**config.mk**
```make
export PLATFORM = ihp-sg13g2
export DESIGN_NAME = rf_writeback_arbiter
export DESIGN_NICKNAME = d
export VERILOG_FILES = /design/src/rtl/rf_writeback_arbiter.sv
export SDC_FILE = /design/constraint.sdc
export NUM_CORES = 1
export LEC_CHECK = 0
export BUFFER_PORTS_ARGS = -buffer_cell sg13g2_buf_2
export CAP_MARGIN = 20
export CORE_MARGIN = 20
export CORE_UTILIZATION = 59
export DETAILED_ROUTE_END_ITERATION = 16
export HOLD_SLACK_MARGIN = 0.15
export PLACE_DENSITY_LB_ADDON = 0.15
export SLEW_MARGIN = 10
export SYNTH_ARGS = -nofsm -noshare
export SYNTH_HDL_FRONTEND = slang
export SYNTH_SLANG_ARGS = --single-unit
```
**constraint.sdc**
```tcl
create_clock -name clk -period 1.7 [get_ports clk]
set_input_delay 0 -clock clk [delete_from_list [all_inputs] [get_ports clk]]
set_output_delay 0 -clock clk [all_outputs]
set_load 0.005 [all_outputs]
```
**src/rtl/rf_writeback_arbiter.sv**
```systemverilog
// rtl/rf_writeback_arbiter.sv - two-source in-order register-file writeback arbiter with pending-write scoreboard
//
// Purpose:
//   Accepts results from the ALU path and the memory-load path into a shared
//   in-order FIFO and drains one entry per cycle into a registered
//   register-file write port. The rs/rt busy outputs tell decode whether a
//   write to that register is still queued or in flight on the write port.
//
// Ports:
//   clk, rst_n                  clock, asynchronous active-low reset
//   alu_valid/alu_rw/alu_dw     ALU result offer; alu_ready accepts it
//   mem_valid/mem_rw/mem_dw     load result offer; mem_ready accepts it
//   rs, rt                      decode source registers
//   rs_busy, rt_busy            write to rs/rt still pending (combinational)
//   rw, dw, rf_wr_en            registered register-file write port
//   pending                     current FIFO occupancy
module rf_writeback_arbiter #(
    parameter int DATA_W = 32,
    parameter int ADDR_W = 5,
    parameter int DEPTH  = 4
) (
    input  logic                       clk,
    input  logic                       rst_n,
    input  logic                       alu_valid,
    input  logic [ADDR_W-1:0]          alu_rw,
    input  logic [DATA_W-1:0]          alu_dw,
    output logic                       alu_ready,
    input  logic                       mem_valid,
    input  logic [ADDR_W-1:0]          mem_rw,
    input  logic [DATA_W-1:0]          mem_dw,
    output logic                       mem_ready,
    input  logic [ADDR_W-1:0]          rs,
    input  logic [ADDR_W-1:0]          rt,
    output logic                       rs_busy,
    output logic                       rt_busy,
    output logic [ADDR_W-1:0]          rw,
    output logic [DATA_W-1:0]          dw,
    output logic                       rf_wr_en,
    output logic [$clog2(DEPTH):0]     pending
);

    localparam int PTR_W = $clog2(DEPTH);
    localparam int CNT_W = PTR_W + 1;

    localparam logic [CNT_W-1:0] C_DEPTH = CNT_W'(DEPTH);
    localparam logic [CNT_W-1:0] C_ZERO  = '0;
    localparam logic [CNT_W-1:0] C_ONE   = CNT_W'(1);
    localparam logic [CNT_W-1:0] C_TWO   = CNT_W'(2);
    localparam logic [PTR_W-1:0] P_ONE   = PTR_W'(1);

    logic [ADDR_W-1:0] r_fifo_rw [DEPTH];
    logic [DATA_W-1:0] r_fifo_dw [DEPTH];
    logic [PTR_W-1:0]  r_wptr;
    logic [PTR_W-1:0]  r_rptr;
    logic [CNT_W-1:0]  r_count;
    logic [ADDR_W-1:0] r_rw;
    logic [DATA_W-1:0] r_dw;
    logic              r_wr_en;

    logic [CNT_W-1:0]  w_free;
    logic              w_mem_ready;
    logic              w_alu_ready;
    logic              w_mem_enq;
    logic              w_alu_enq;
    logic              w_deq;
    logic [CNT_W-1:0]  w_enq_n;
    logic [PTR_W-1:0]  w_alu_ptr;
    logic              w_rs_hit;
    logic              w_rt_hit;

    // Free space is judged on the registered count only; a pop happening in
    // the same cycle does not open a slot for an incoming result.
    assign w_free      = C_DEPTH - r_count;
    assign w_mem_ready = (w_free >= C_ONE);
    // The load path has priority on the last free slot.
    assign w_alu_ready = (w_free >= C_TWO) || ((w_free == C_ONE) && !mem_valid);

    // Register 0 handshakes complete but never occupy a slot.
    assign w_mem_enq = mem_valid && w_mem_ready && (mem_rw != '0);
    assign w_alu_enq = alu_valid && w_alu_ready && (alu_rw != '0);
    assign w_deq     = (r_count != C_ZERO);

    always_comb begin
        w_enq_n = C_ZERO;
        if (w_mem_enq) w_enq_n = w_enq_n + C_ONE;
        if (w_alu_enq) w_enq_n = w_enq_n + C_ONE;
    end

    // When both enqueue, mem takes the write pointer slot and alu the next one.
    assign w_alu_ptr = w_mem_enq ? (r_wptr + P_ONE) : r_wptr;

    // Storage needs no reset: validity comes from r_rptr/r_count alone.
    always_ff @(posedge clk) begin
        if (w_mem_enq) begin
            r_fifo_rw[r_wptr] <= mem_rw;
            r_fifo_dw[r_wptr] <= mem_dw;
        end
        if (w_alu_enq) begin
            r_fifo_rw[w_alu_ptr] <= alu_rw;
            r_fifo_dw[w_alu_ptr] <= alu_dw;
        end
    end

    always_ff @(posedge clk or negedge rst_n) begin
        if (!rst_n) begin
            r_wptr  <= '0;
            r_rptr  <= '0;
            r_count <= '0;
            r_rw    <= '0;
            r_dw    <= '0;
            r_wr_en <= 1'b0;
        end else begin
            // Pointer advance wraps modulo DEPTH by truncation.
            r_wptr  <= r_wptr + w_enq_n[PTR_W-1:0];
            r_count <= r_count + w_enq_n - (w_deq ? C_ONE : C_ZERO);
            r_wr_en <= w_deq;
            if (w_deq) begin
                r_rptr <= r_rptr + P_ONE;
                r_rw   <= r_fifo_rw[r_rptr];
                r_dw   <= r_fifo_dw[r_rptr];
            end
        end
    end

    // Scan the valid window [r_rptr, r_rptr + r_count) for a matching destination.
    always_comb begin
        w_rs_hit = 1'b0;
        w_rt_hit = 1'b0;
        for (int k = 0; k < DEPTH; k++) begin
            if (CNT_W'(k) < r_count) begin
                if (r_fifo_rw[r_rptr + PTR_W'(k)] == rs) w_rs_hit = 1'b1;
                if (r_fifo_rw[r_rptr + PTR_W'(k)] == rt) w_rt_hit = 1'b1;
            end
        end
        if (r_wr_en && (r_rw == rs)) w_rs_hit = 1'b1;
        if (r_wr_en && (r_rw == rt)) w_rt_hit = 1'b1;
    end

    assign rs_busy   = (rs != '0) && w_rs_hit;
    assign rt_busy   = (rt != '0) && w_rt_hit;
    assign mem_ready = w_mem_ready;
    assign alu_ready = w_alu_ready;
    assign rw        = r_rw;
    assign dw        = r_dw;
    assign rf_wr_en  = r_wr_en;
    assign pending   = r_count;

endmodule

```
==> results of run 1 <==
==> stage by stage <==
step                      cell area, um2  utilization  hold slack, ns  instances
after global placement             21700        0.676           0.217       1171
after CTS                          24500        0.765           0.191       1302
after global routing               24800        0.774           0.201       1321
after floorplan                    20400            -          0.0970       1003
after detailed placement           21700        0.676           0.225       1171
final                              24800        0.774           0.222       1321
==> worst register-to-register path: stages, from the launching register on <==
cell      delay [ns]
dfrbpq_2        0.22
buf_8           0.09
buf_16          0.08
mux4_1          0.26
buf_1           0.09
buf_1           0.06
buf_1           0.06
buf_1           0.06
buf_1           0.07
buf_1           0.06
buf_1           0.06
buf_1           0.07
buf_1           0.07
buf_1           0.07
buf_1           0.06
buf_1           0.06
buf_1           0.06
mux2_1          0.10
==> state kept, by name, indices dropped and copies added, names as in the netlist <==
signal and count:
rf_wr_en 1, rw 5, r_fifo_rw 20, r_rptr 2
pending 3, r_wptr 2, r_fifo_dw 128, dw 32
==> layer usage <==
| layer | share of wire | wire [um] |
|---|---|---|
| Metal2 | 0.54 | 22200 |
| Metal5 | 0.00017 | 7 |
| Metal4 | 0.034 | 1390 |
| Metal3 | 0.42 | 17200 |
==> cell type report <==
class,instances,area (um2),share of cell area
clock inverters,1,5.44,0.000219
clock buffers,49,1500,0.0606
inverters,83,452,0.0182
repair buffers,339,3930,0.158
flip-flops and latches,193,9460,0.381
multi-input cells,508,8380,0.338
tie cells,148,1070,0.0433
==> cells in the mapped netlist <==
library cell / instances / area [um2]
nand2b_1: 1 / 9.07
and2_1: 3 / 27.2
or2_1: 4 / 36.3
or3_2: 2 / 29.0
nor4_2: 1 / 21.8
buf_8: 8 / 189
nor2_1: 7 / 50.8
buf_4: 22 / 319
buf_2: 19 / 172
nor3_2: 2 / 32.7
nand2_2: 1 / 10.9
a21oi_1: 4 / 36.3
nand2_1: 2 / 14.5
dfrbpq_1: 193 / 9450
a21oi_2: 1 / 14.5
buf_16: 6 / 272
and3_1: 2 / 25.4
nor2b_1: 1 / 9.07
xnor2_1: 36 / 523
tiehi: 1 / 7.26
xor2_1: 22 / 319
a221oi_1: 1 / 14.5
o21ai_1: 74 / 671
buf_1: 16 / 116
a22oi_1: 79 / 857
nor3_1: 10 / 90.7
nor2_2: 2 / 21.8
nand4_1: 6 / 65.3
nor4_1: 7 / 76.2
mux2_2: 7 / 140
mux4_1: 52 / 1980
mux2_1: 178 / 3230
a21o_1: 1 / 12.7
nand3_1: 2 / 18.1
inv_1: 83 / 452
==> path summary, 6_finish.rpt <==
check,end,slack (ns),depth (start not counted)
max,rw[2],-0.01,17
min,r_fifo_dw[2][13],0.22,4
max reg2reg,rw[2],-0.01,17
min reg2reg,r_fifo_dw[0][19],0.30,2
max in group asynchronous,r_wptr[1],0.90,4
min in group asynchronous,dw[16],0.28,2
==> power groups by stage <==
stage	logic, W	clock network [W]	registers [W]
2_1_floorplan	0.00631	0	0.0101
3_3_place_gp	0.00790	0	0.0104
3_5_place_dp	0.00801	0	0.0104
4_1_cts	0.00826	0.00423	0.0104
5_1_grt	0.00923	0.00441	0.0106
6_report	0.00858	0.00420	0.0104
==> timing repair <==
action / CTS / global route
pin swaps: 2 / 8
hold endpoints to repair: 165 / 0
setup buffers: 3 / 19
gates resized for setup: 5 / 19
hold buffers: 78 / 0
endpoints found under the setup margin: 2 / 123
==> kinds of logic (layout without fill, tap and decap cells) <==
group                     Yosys count  count (layout)
buffers and inverters             154             472
xor gates and xnor gates           58              58
muxes                             237             237
other                               1             148
DFF                               193             193
and+or+nand+nor                    53              53
AOI/OAI and AO/OA                 160             160
==> impl_results.md, run 1 <==
- CP max stage delay: 0.26 ns
- Sequential share of the synthesized area: 0.489
- Clock sink count: 193
- Crit path max-delay cell type: mux4_1
- CTS root buf: buf_8
- Fin crit period: 1.71 ns
- Setup ws final: -0.0134 ns
- VDD IR-drop max: 14.1 mV
- Leak: 673 nW
- Num ports: 133
- Reg2reg start: r_rptr[0]
- Full die area: 48,800 um2
- Vias in the first global route: 8,518
- Gr ovfl total: 0
- Area growth from synthesis to layout: 28.4%
- Int Power: 0.0173 W
- IO buf count: 132
- Pwr Total: 0.0232 W
- Logic pwr share: 0.371
- Top Family by Delay on Critical Path: buffers and inverters
- Max-cap violations: 0
- DR iter-0 viols: 362
- Crit path capture type: flop
- Distinct cells, synth: 35
- Most used cell, CP: buf_1
- Placeable Area: 32,100 um2
- Final hold violations: 0
- Critical Path RT: 1.96 ns
- Compound-Gate Fraction of Synth Area: 0.0831
- HPWL after detailed placement: 29.6 mm
- Clock Path Buffers: 3
- Critical path launch point type: flop
- Pin count of the biggest net entering global routing: 17
- First-pass GRT wire length: 61.9 mm
- Clock-pin slew on the worst setup and hold paths: 0.03 ns
- Arr. time, crit path: 1.97 ns
- Commonest non-fill, non-tap cell in the layout: dfrbpq_1
- Slew Limit Headroom: 0.862
- Switching pwr: 0.00587 W
- Share of post-route cells with drive strength above 1: 0.204
- GRT Metal2 Usage: 0.288
- Clock Latency Late Sink: 0.37 ns
- Average size of a mapped cell: 22.6 um2
- Critical Path Source: r_rptr[0]
- Sequential share of power: 0.448
- GRT Total Usage: 0.111
- Vias: 8,091
- Worst-margin pin slew: 0.345 ns
- Post-synthesis simple-gate area fraction: 0.0279
- XOR/XNOR share of the synthesized area: 0.0436
- GR Util Metal3: 0.166
- Yosys reg bits: 193
- Busiest layer in global routing: Metal2
- Power share of the clock group: 0.181
- Max Fclk: 0.584 GHz
- Final cycle utilization of the critical path: 1.01
- CP Cell Sequence: buf_8, buf_16, mux4_1, buf_1, buf_1, buf_1, buf_1, buf_1, buf_1, buf_1, buf_1, buf_1, buf_1, buf_1, buf_1, buf_1, mux2_1
- Count of pins over their slew limit: 0
- HP Start: mem_dw[13]
- Tap cells: 0
- Nets: 1,410
- Crit Path Category: reg2reg
- Final setup fails: 1
- Worst hold path type: in2reg
- Rows: 47
- DR vias/cell: 6.12
- Failing checks: max-fanout violations, negative setup slack
- Cell Pwr Density: 934 nW/um2
- DRC viols: 0
- Status: complete, but fails checks
- Metal4 usage in global routing: 0.00255
- Die Height: 221 um
- Area of the mapped netlist: 19,300 um2
- Final Skew: 0.00463 ns
- Mux contribution to synthesized area: 0.277
- Ys Warns: 1
- Die width: 221 um
- DRT antenna net count: 0
- Htree depth: 5
- Total routed wirelength: 40.8 mm
- Largest family of logic cells by synthesized area: multiplexers
- RSZ-0062 raised after global routing: yes
- Drt first pass iters: 4
- Setup TNS: -0.0134 ns
- Routed len/inst: 30.9 um
- Most frequent cells in the layout: dfrbpq_1 (191), mux2_1 (178), buf_2 (164), tiehi (148), inv_1 (84)
- Post-Synthesis Cells: 856
- Global placer's final weighted congestion: 0.520
- CP Max Fanout: 8
- Max-fanout violation count: 1
- Diodes inserted: 0
- CTS tree: built
- Layout fillers: 1,227
- Switching part of the total power: 0.253
- Post-Place Setup Slack: 0.0372 ns
- Initial antenna violation count: 0
- CTS Buf Count: 49
- Initial Util: 0.603
- Buf/Inv on CP: 15
(Power assumes the default switching activity.)
==> inputs of run 2 (changes only) <==
- CORE_ASPECT_RATIO: default -> 1.2
==> impl_results.md, run 2 (synthesized netlist as in run 1, its figures left out) <==
- Die Height: 238 um (+7.8%)
- Rows: 51 (+8.5%)
- CTS Buf Count: 49 (unchanged)
- Max-cap violations: 0 (unchanged)
- Critical Path RT: 1.70 ns (-0.26 ns)
- Placeable Area: 31,700 um2 (-1.0%)
- DR iter-0 viols: 476 (+31%)
- Critical path launch point type: flop
- Die width: 205 um (-7.1%)
- Reg2Reg Setup Slack: 0.09 ns (+0.10 ns)
- Drt first pass iters: 5 (+1)
- Leak: 664 nW (-1.3%)
- Max-fanout violation count: 1 (unchanged)
- Count of pins over their slew limit: 0 (unchanged)
- Max Fclk: 0.602 GHz (+3.2%)
- Largest reg by FF count: r_fifo_dw
- DRT antenna net count: 0 (unchanged)
- IO buf count: 132 (unchanged)
- CP Cell Sequence: buf_8, buf_1, mux4_1, xnor2_1, nand4_1, nor3_1, nor3_1, a22oi_1, buf_2
- Final hold slack: 0.220 ns (-0.00165 ns)
- First-pass GRT wire length: 61.0 mm (-1.4%)
- Setup TNS: 0 ns (+0.0134 ns)
- Max FFs per register: 128 (unchanged)
- HPWL after detailed placement: 29.5 mm (-0.43%)
- Failing checks: max-fanout violations
- Share of post-route cells with drive strength above 1: 0.202 (-0.00273)
- Most used cell, CP: nor3_1
- Tap cells: 0 (unchanged)
- Num ports: 133 (unchanged)
- VDD IR-drop max: 9.37 mV (-33%)
- GRT Total Usage: 0.108 (-0.00236)
- Fin crit period: 1.66 ns (-0.0524 ns)
- Final Skew: 0.00493 ns (+0.000297 ns)
- Clock Path Buffers: 3 (unchanged)
- Slew Limit Headroom: 0.828 (-0.0345)
- Layout fillers: 1,174 (-4.3%)
- Crit path max-delay cell type: mux4_1
- CTS root buf: buf_8
- Nets: 1,413 (+0.21%)
- Pwr Total: 0.0230 W (-0.55%)
- Clock Latency Late Sink: 0.37 ns (about the same)
- Status: complete, but fails checks
- Htree depth: 5 (unchanged)
- Cell Pwr Density: 933 nW/um2 (-0.10%)
- Gr ovfl total: 0 (unchanged)
- Worst-margin pin slew: 0.431 ns (+0.0865 ns)
- Global placer's final weighted congestion: 0.543 (+4.3%)
- CP Max Fanout: 8 (unchanged)
- RSZ-0062 raised after global routing: yes
- Worst hold path type: in2reg
- Clock-pin slew on the worst setup and hold paths: 0.03 ns (about the same)
- CTS tree: built
- DR vias/cell: 6.03 (-1.5%)
- Initial Util: 0.609 (+0.00617)
- Final hold violations: 0 (unchanged)
- Routed len/inst: 30.4 um (-1.5%)
- Pin count of the biggest net entering global routing: 17 (unchanged)
- Vias in the first global route: 8,438 (-0.94%)
- Full die area: 48,900 um2 (+0.12%)
- Area growth from synthesis to layout: 27.8%
- Total routed wirelength: 40.3 mm (-1.3%)
- Most frequent cells in the layout: dfrbpq_1 (191), mux2_1 (178), buf_2 (171), tiehi (148), inv_1 (84)
- Crit Path Category: reg2out
- Final setup fails: 0 (-1)
- Arr. time, crit path: 1.66 ns (-0.31 ns)
- Diodes inserted: 0 (unchanged)
- CP max stage delay: 0.27 ns (about the same)
- Vias: 7,985 (-1.3%)
- Initial antenna violation count: 0 (unchanged)
- Commonest non-fill, non-tap cell in the layout: dfrbpq_1
- Clock sink count: 193 (unchanged)
- Crit path capture type: primary output
- Final cycle utilization of the critical path: 0.977 (-0.0308)
- DRC viols: 0 (unchanged)
==> run 2: layout make-up <==
class,count,area [um2],area share
clock buffer,49,1500,0.0609
clock inverter,1,5.44,0.000220
inverter,83,452,0.0183
multi-input combinational,508,8380,0.339
sequential,193,9460,0.383
tie,148,1070,0.0435
timing repair buffer,342,3820,0.155
==> run 2: timing repair <==
item	4_1_cts	5_1_grt
gates resized for setup	11	25
pin swaps	2	16
setup buffers	3	23
hold endpoints to repair	167	0
hold buffers	77	0
setup endpoints to repair	2	131
==> run 2: metal layers <==
layer	GRT usage	routed length (um)
Metal2	0.281	22200
Metal3	0.161	16700
Metal4	0.00355	1350
Metal5	0	0
==> run 2: worst paths after layout <==
path / startpoint / to / depth (start not counted)
worst max-delay path: r_rptr[0] / rs_busy / 9
min in group asynchronous: rst_n / dw[24] / 2
worst min register to register: r_fifo_dw[2][9] / r_fifo_dw[2][9] / 2
worst min-delay path: mem_dw[3] / r_fifo_dw[0][3] / 4
max in group asynchronous: rst_n / r_rptr[1] / 4
worst max register to register: pending[0] / r_fifo_dw[1][4] / 10
==> run 2: power by group <==
part | total (W) | switching, W | internal, W
combinational | 0.00846 | 0.00346 | 0.00500
sequential | 0.0104 | 0.000945 | 0.00943
clock | 0.00421 | 0.00141 | 0.00279
==> run 2: critical path, delay by kind of cell (launching register included) <==
kind / cells / cell delay, ns
compound gates: 1 / 0.08
xor+xnor: 1 / 0.11
buf+inv: 3 / 0.29
flops: 1 / 0.21
mux: 1 / 0.27
simple gates: 3 / 0.33
==> run 2: through the flow <==
step                instances  cell area [um2]  utilization  setup WS [ns]
floorplan                1003            20400            -          0.298
global placement         1171            21600        0.679         0.0957
detailed placement       1171            21600        0.679         0.0135
CTS                      1301            24400        0.769      0.0000576
global route             1324            24700        0.778        -0.0578
finish                   1324            24700        0.778         0.0390
==> inputs of run 3 (changes only) <==
- RECOVER_POWER: default -> 100
==> impl_results.md, run 3 (synthesized netlist as in run 1, its figures left out) <==
- Full die area: 48,900 um2 (unchanged)
- Tap cells: 0 (unchanged)
- Reg2reg path depth: 9 (-1)
- CTS tree: built
- Share of post-route cells with drive strength above 1: 0.162 (-0.0393)
- DRC viols: 0 (unchanged)
- Final hold violations: 0 (unchanged)
- Vias: 8,023 (+0.48%)
- First-pass GRT wire length: 61.0 mm (unchanged)
- Most frequent cells in the layout: dfrbpq_1 (191), mux2_1 (178), tiehi (148), buf_2 (126), buf_1 (122)
- Pin count of the biggest net entering global routing: 17 (unchanged)
- WL Metal2: 22.1 mm (-0.68%)
- Gr ovfl total: 0 (unchanged)
- Top sig layer: Metal4
- CP Max Fanout: 7 (-1)
- Reg2Reg Setup Slack: 0.02 ns (-0.07 ns)
- DR vias/cell: 6.06 (+0.48%)
- HP Start: mem_dw[3]
- Arr. time, crit path: 1.93 ns (+0.27 ns)
- Routed len/inst: 30.5 um (+0.12%)
- Die Height: 238 um (unchanged)
- Crit Path Category: reg2reg
- Area growth from synthesis to layout: 27.0%
- Hold Crit Endpoint: r_fifo_dw[0][3]
- CTS root buf: buf_8
- GRT Total Usage: 0.108 (unchanged)
- Drt first pass iters: 5 (unchanged)
- Max FFs per register: 128 (unchanged)
- FF-to-FF End: r_fifo_dw[1][18]
- Initial Util: 0.609 (unchanged)
- Initial antenna violation count: 0 (unchanged)
- Global placer's final weighted congestion: 0.543 (unchanged)
- Switching pwr: 0.00580 W (-0.24%)
- Final Skew: 0.00525 ns (+0.000318 ns)
- Worst hold path type: in2reg
- Metal3 routed WL: 16.7 mm (+0.16%)
- Nets: 1,413 (unchanged)
- Placeable Area: 31,700 um2 (unchanged)
- Fin crit period: 1.68 ns (+0.0212 ns)
- Critical Path RT: 1.95 ns (+0.25 ns)
- Max Fclk: 0.594 GHz (-1.3%)
- Leak: 664 nW (about the same)
- Num ports: 133 (unchanged)
- Post-layout util: 0.773 (-0.00503)
- Max-fanout violation count: 1 (unchanged)
- Clock-pin slew on the worst setup and hold paths: 0.03 ns (about the same)
- Htree depth: 5 (unchanged)
- Worst Hold Depth: 4 (unchanged)
- Cell Pwr Density: 932 nW/um2 (about the same)
- Clock Latency Late Sink: 0.37 ns (about the same)
- Diodes inserted: 0 (unchanged)
- Clock sink count: 193 (unchanged)
- CTS Buf Count: 49 (unchanged)
- Logic pwr share: 0.363 (-0.004)
- IO buf count: 132 (unchanged)
- Total routed wirelength: 40.3 mm (+0.12%)
- RSZ-0062 raised after global routing: yes
- HPWL after detailed placement: 29.5 mm (unchanged)
- Final hold slack: 0.219 ns (-0.000850 ns)
- Crit path capture type: flop
- Int Power: 0.0171 W (-0.91%)
- Final cycle utilization of the critical path: 0.990 (+0.0125)
- Slew Limit Headroom: 0.828 (about the same)
- Critical path launch point type: flop
- Switching part of the total power: 0.254 (+0.00127)
- Status: complete, but fails checks
- Rows: 51 (unchanged)
- Routed wl Metal4: 1.52 mm (+13%)
- Reg2reg start: pending[0]
- Final setup fails: 0 (unchanged)
- Failing checks: max-fanout violations
- DRT antenna net count: 0 (unchanged)
- Power share of the clock group: 0.184 (about the same)
- Commonest non-fill, non-tap cell in the layout: dfrbpq_1
- Worst-margin pin slew: 0.432 ns (+0.000551 ns)
- Sequential share of power: 0.453 (+0.003)
- Vias in the first global route: 8,438 (unchanged)
- Max-cap violations: 0 (unchanged)
- VDD IR-drop max: 12.4 mV (+33%)
- Count of pins over their slew limit: 0 (unchanged)
- Die width: 205 um (unchanged)
- Largest reg by FF count: r_fifo_dw
- DR iter-0 viols: 423 (-11%)
- Clock Path Buffers: 3 (unchanged)
[run 3: how the worst max path moves through the flow]
stage                from          endpoint  slack, ns  cells after the start
2_1_floorplan  pending[1]   r_fifo_rw[1][0]       0.30                      9
3_3_place_gp   pending[0]   r_fifo_dw[2][8]        0.1                      9
3_5_place_dp   pending[0]   r_fifo_dw[2][8]       0.01                      8
4_1_cts         r_rptr[1]           rs_busy    0.00006                      8
5_1_grt         r_rptr[0]           rt_busy      -0.06                      9
6_report       pending[0]  r_fifo_dw[1][18]       0.02                      9
[run 3: metal layers]
metal / up-vias / GRT usage
Metal1: 4110 / -
Metal2: 3684 / 0.281
Metal3: 229 / 0.161
Metal4: 0 / 0.00355
Metal5: - / 0
[run 3: final cells by class]
type,instances,area (um2)
Clock buffer,49,1500
Clock inverter,1,5.44
Fill cell,1211,7210
Inverter,83,452
Multi-Input combinational cell,508,8380
Sequential cell,193,9460
Tie cell,148,1070
Timing Repair Buffer,342,3660
[run 3: critical path: stages, from the launching register on]
cell and delay (ns):
dfrbpq_1 0.23, nor2_2 0.09, a221oi_1 0.14, buf_1 0.14, xnor2_1 0.14, nor3_1 0.16, buf_2 0.18, buf_2 0.18
mux2_1 0.20, mux2_1 0.12
[run 3: timing repair]
item                                   4_1_cts  5_1_grt
hold buffers                                77        0
endpoints found under the hold margin      167        0
resized for setup                           11       25
setup endpoints to repair                    2      131
setup buffers                                3       23
gates cloned                                 0        0
pin swaps                                    2       16
[run 3: power by group through the flow]
stage                     Sequential (W)  Clock, W  Combinational (W)
final                             0.0104   0.00421            0.00829
after CTS                         0.0104   0.00423            0.00820
after detailed placement          0.0104         0            0.00797
after global routing              0.0106   0.00441            0.00897
after global placement            0.0104         0            0.00780
after floorplan                   0.0101         0            0.00631
[run 3: stage by stage]
step	total power [W]	std cells	cell area [um2]	setup WS (ns)	TNS, ns
after detailed placement	0.0184	1171	21600	0.0135	0
after global routing	0.0239	1324	24500	-0.0578	-0.908
final	0.0229	1324	24500	0.0177	0
after global placement	0.0182	1171	21600	0.0957	0
after CTS	0.0228	1301	24400	0.0000576	0
after floorplan	0.0164	1003	20400	0.298	0
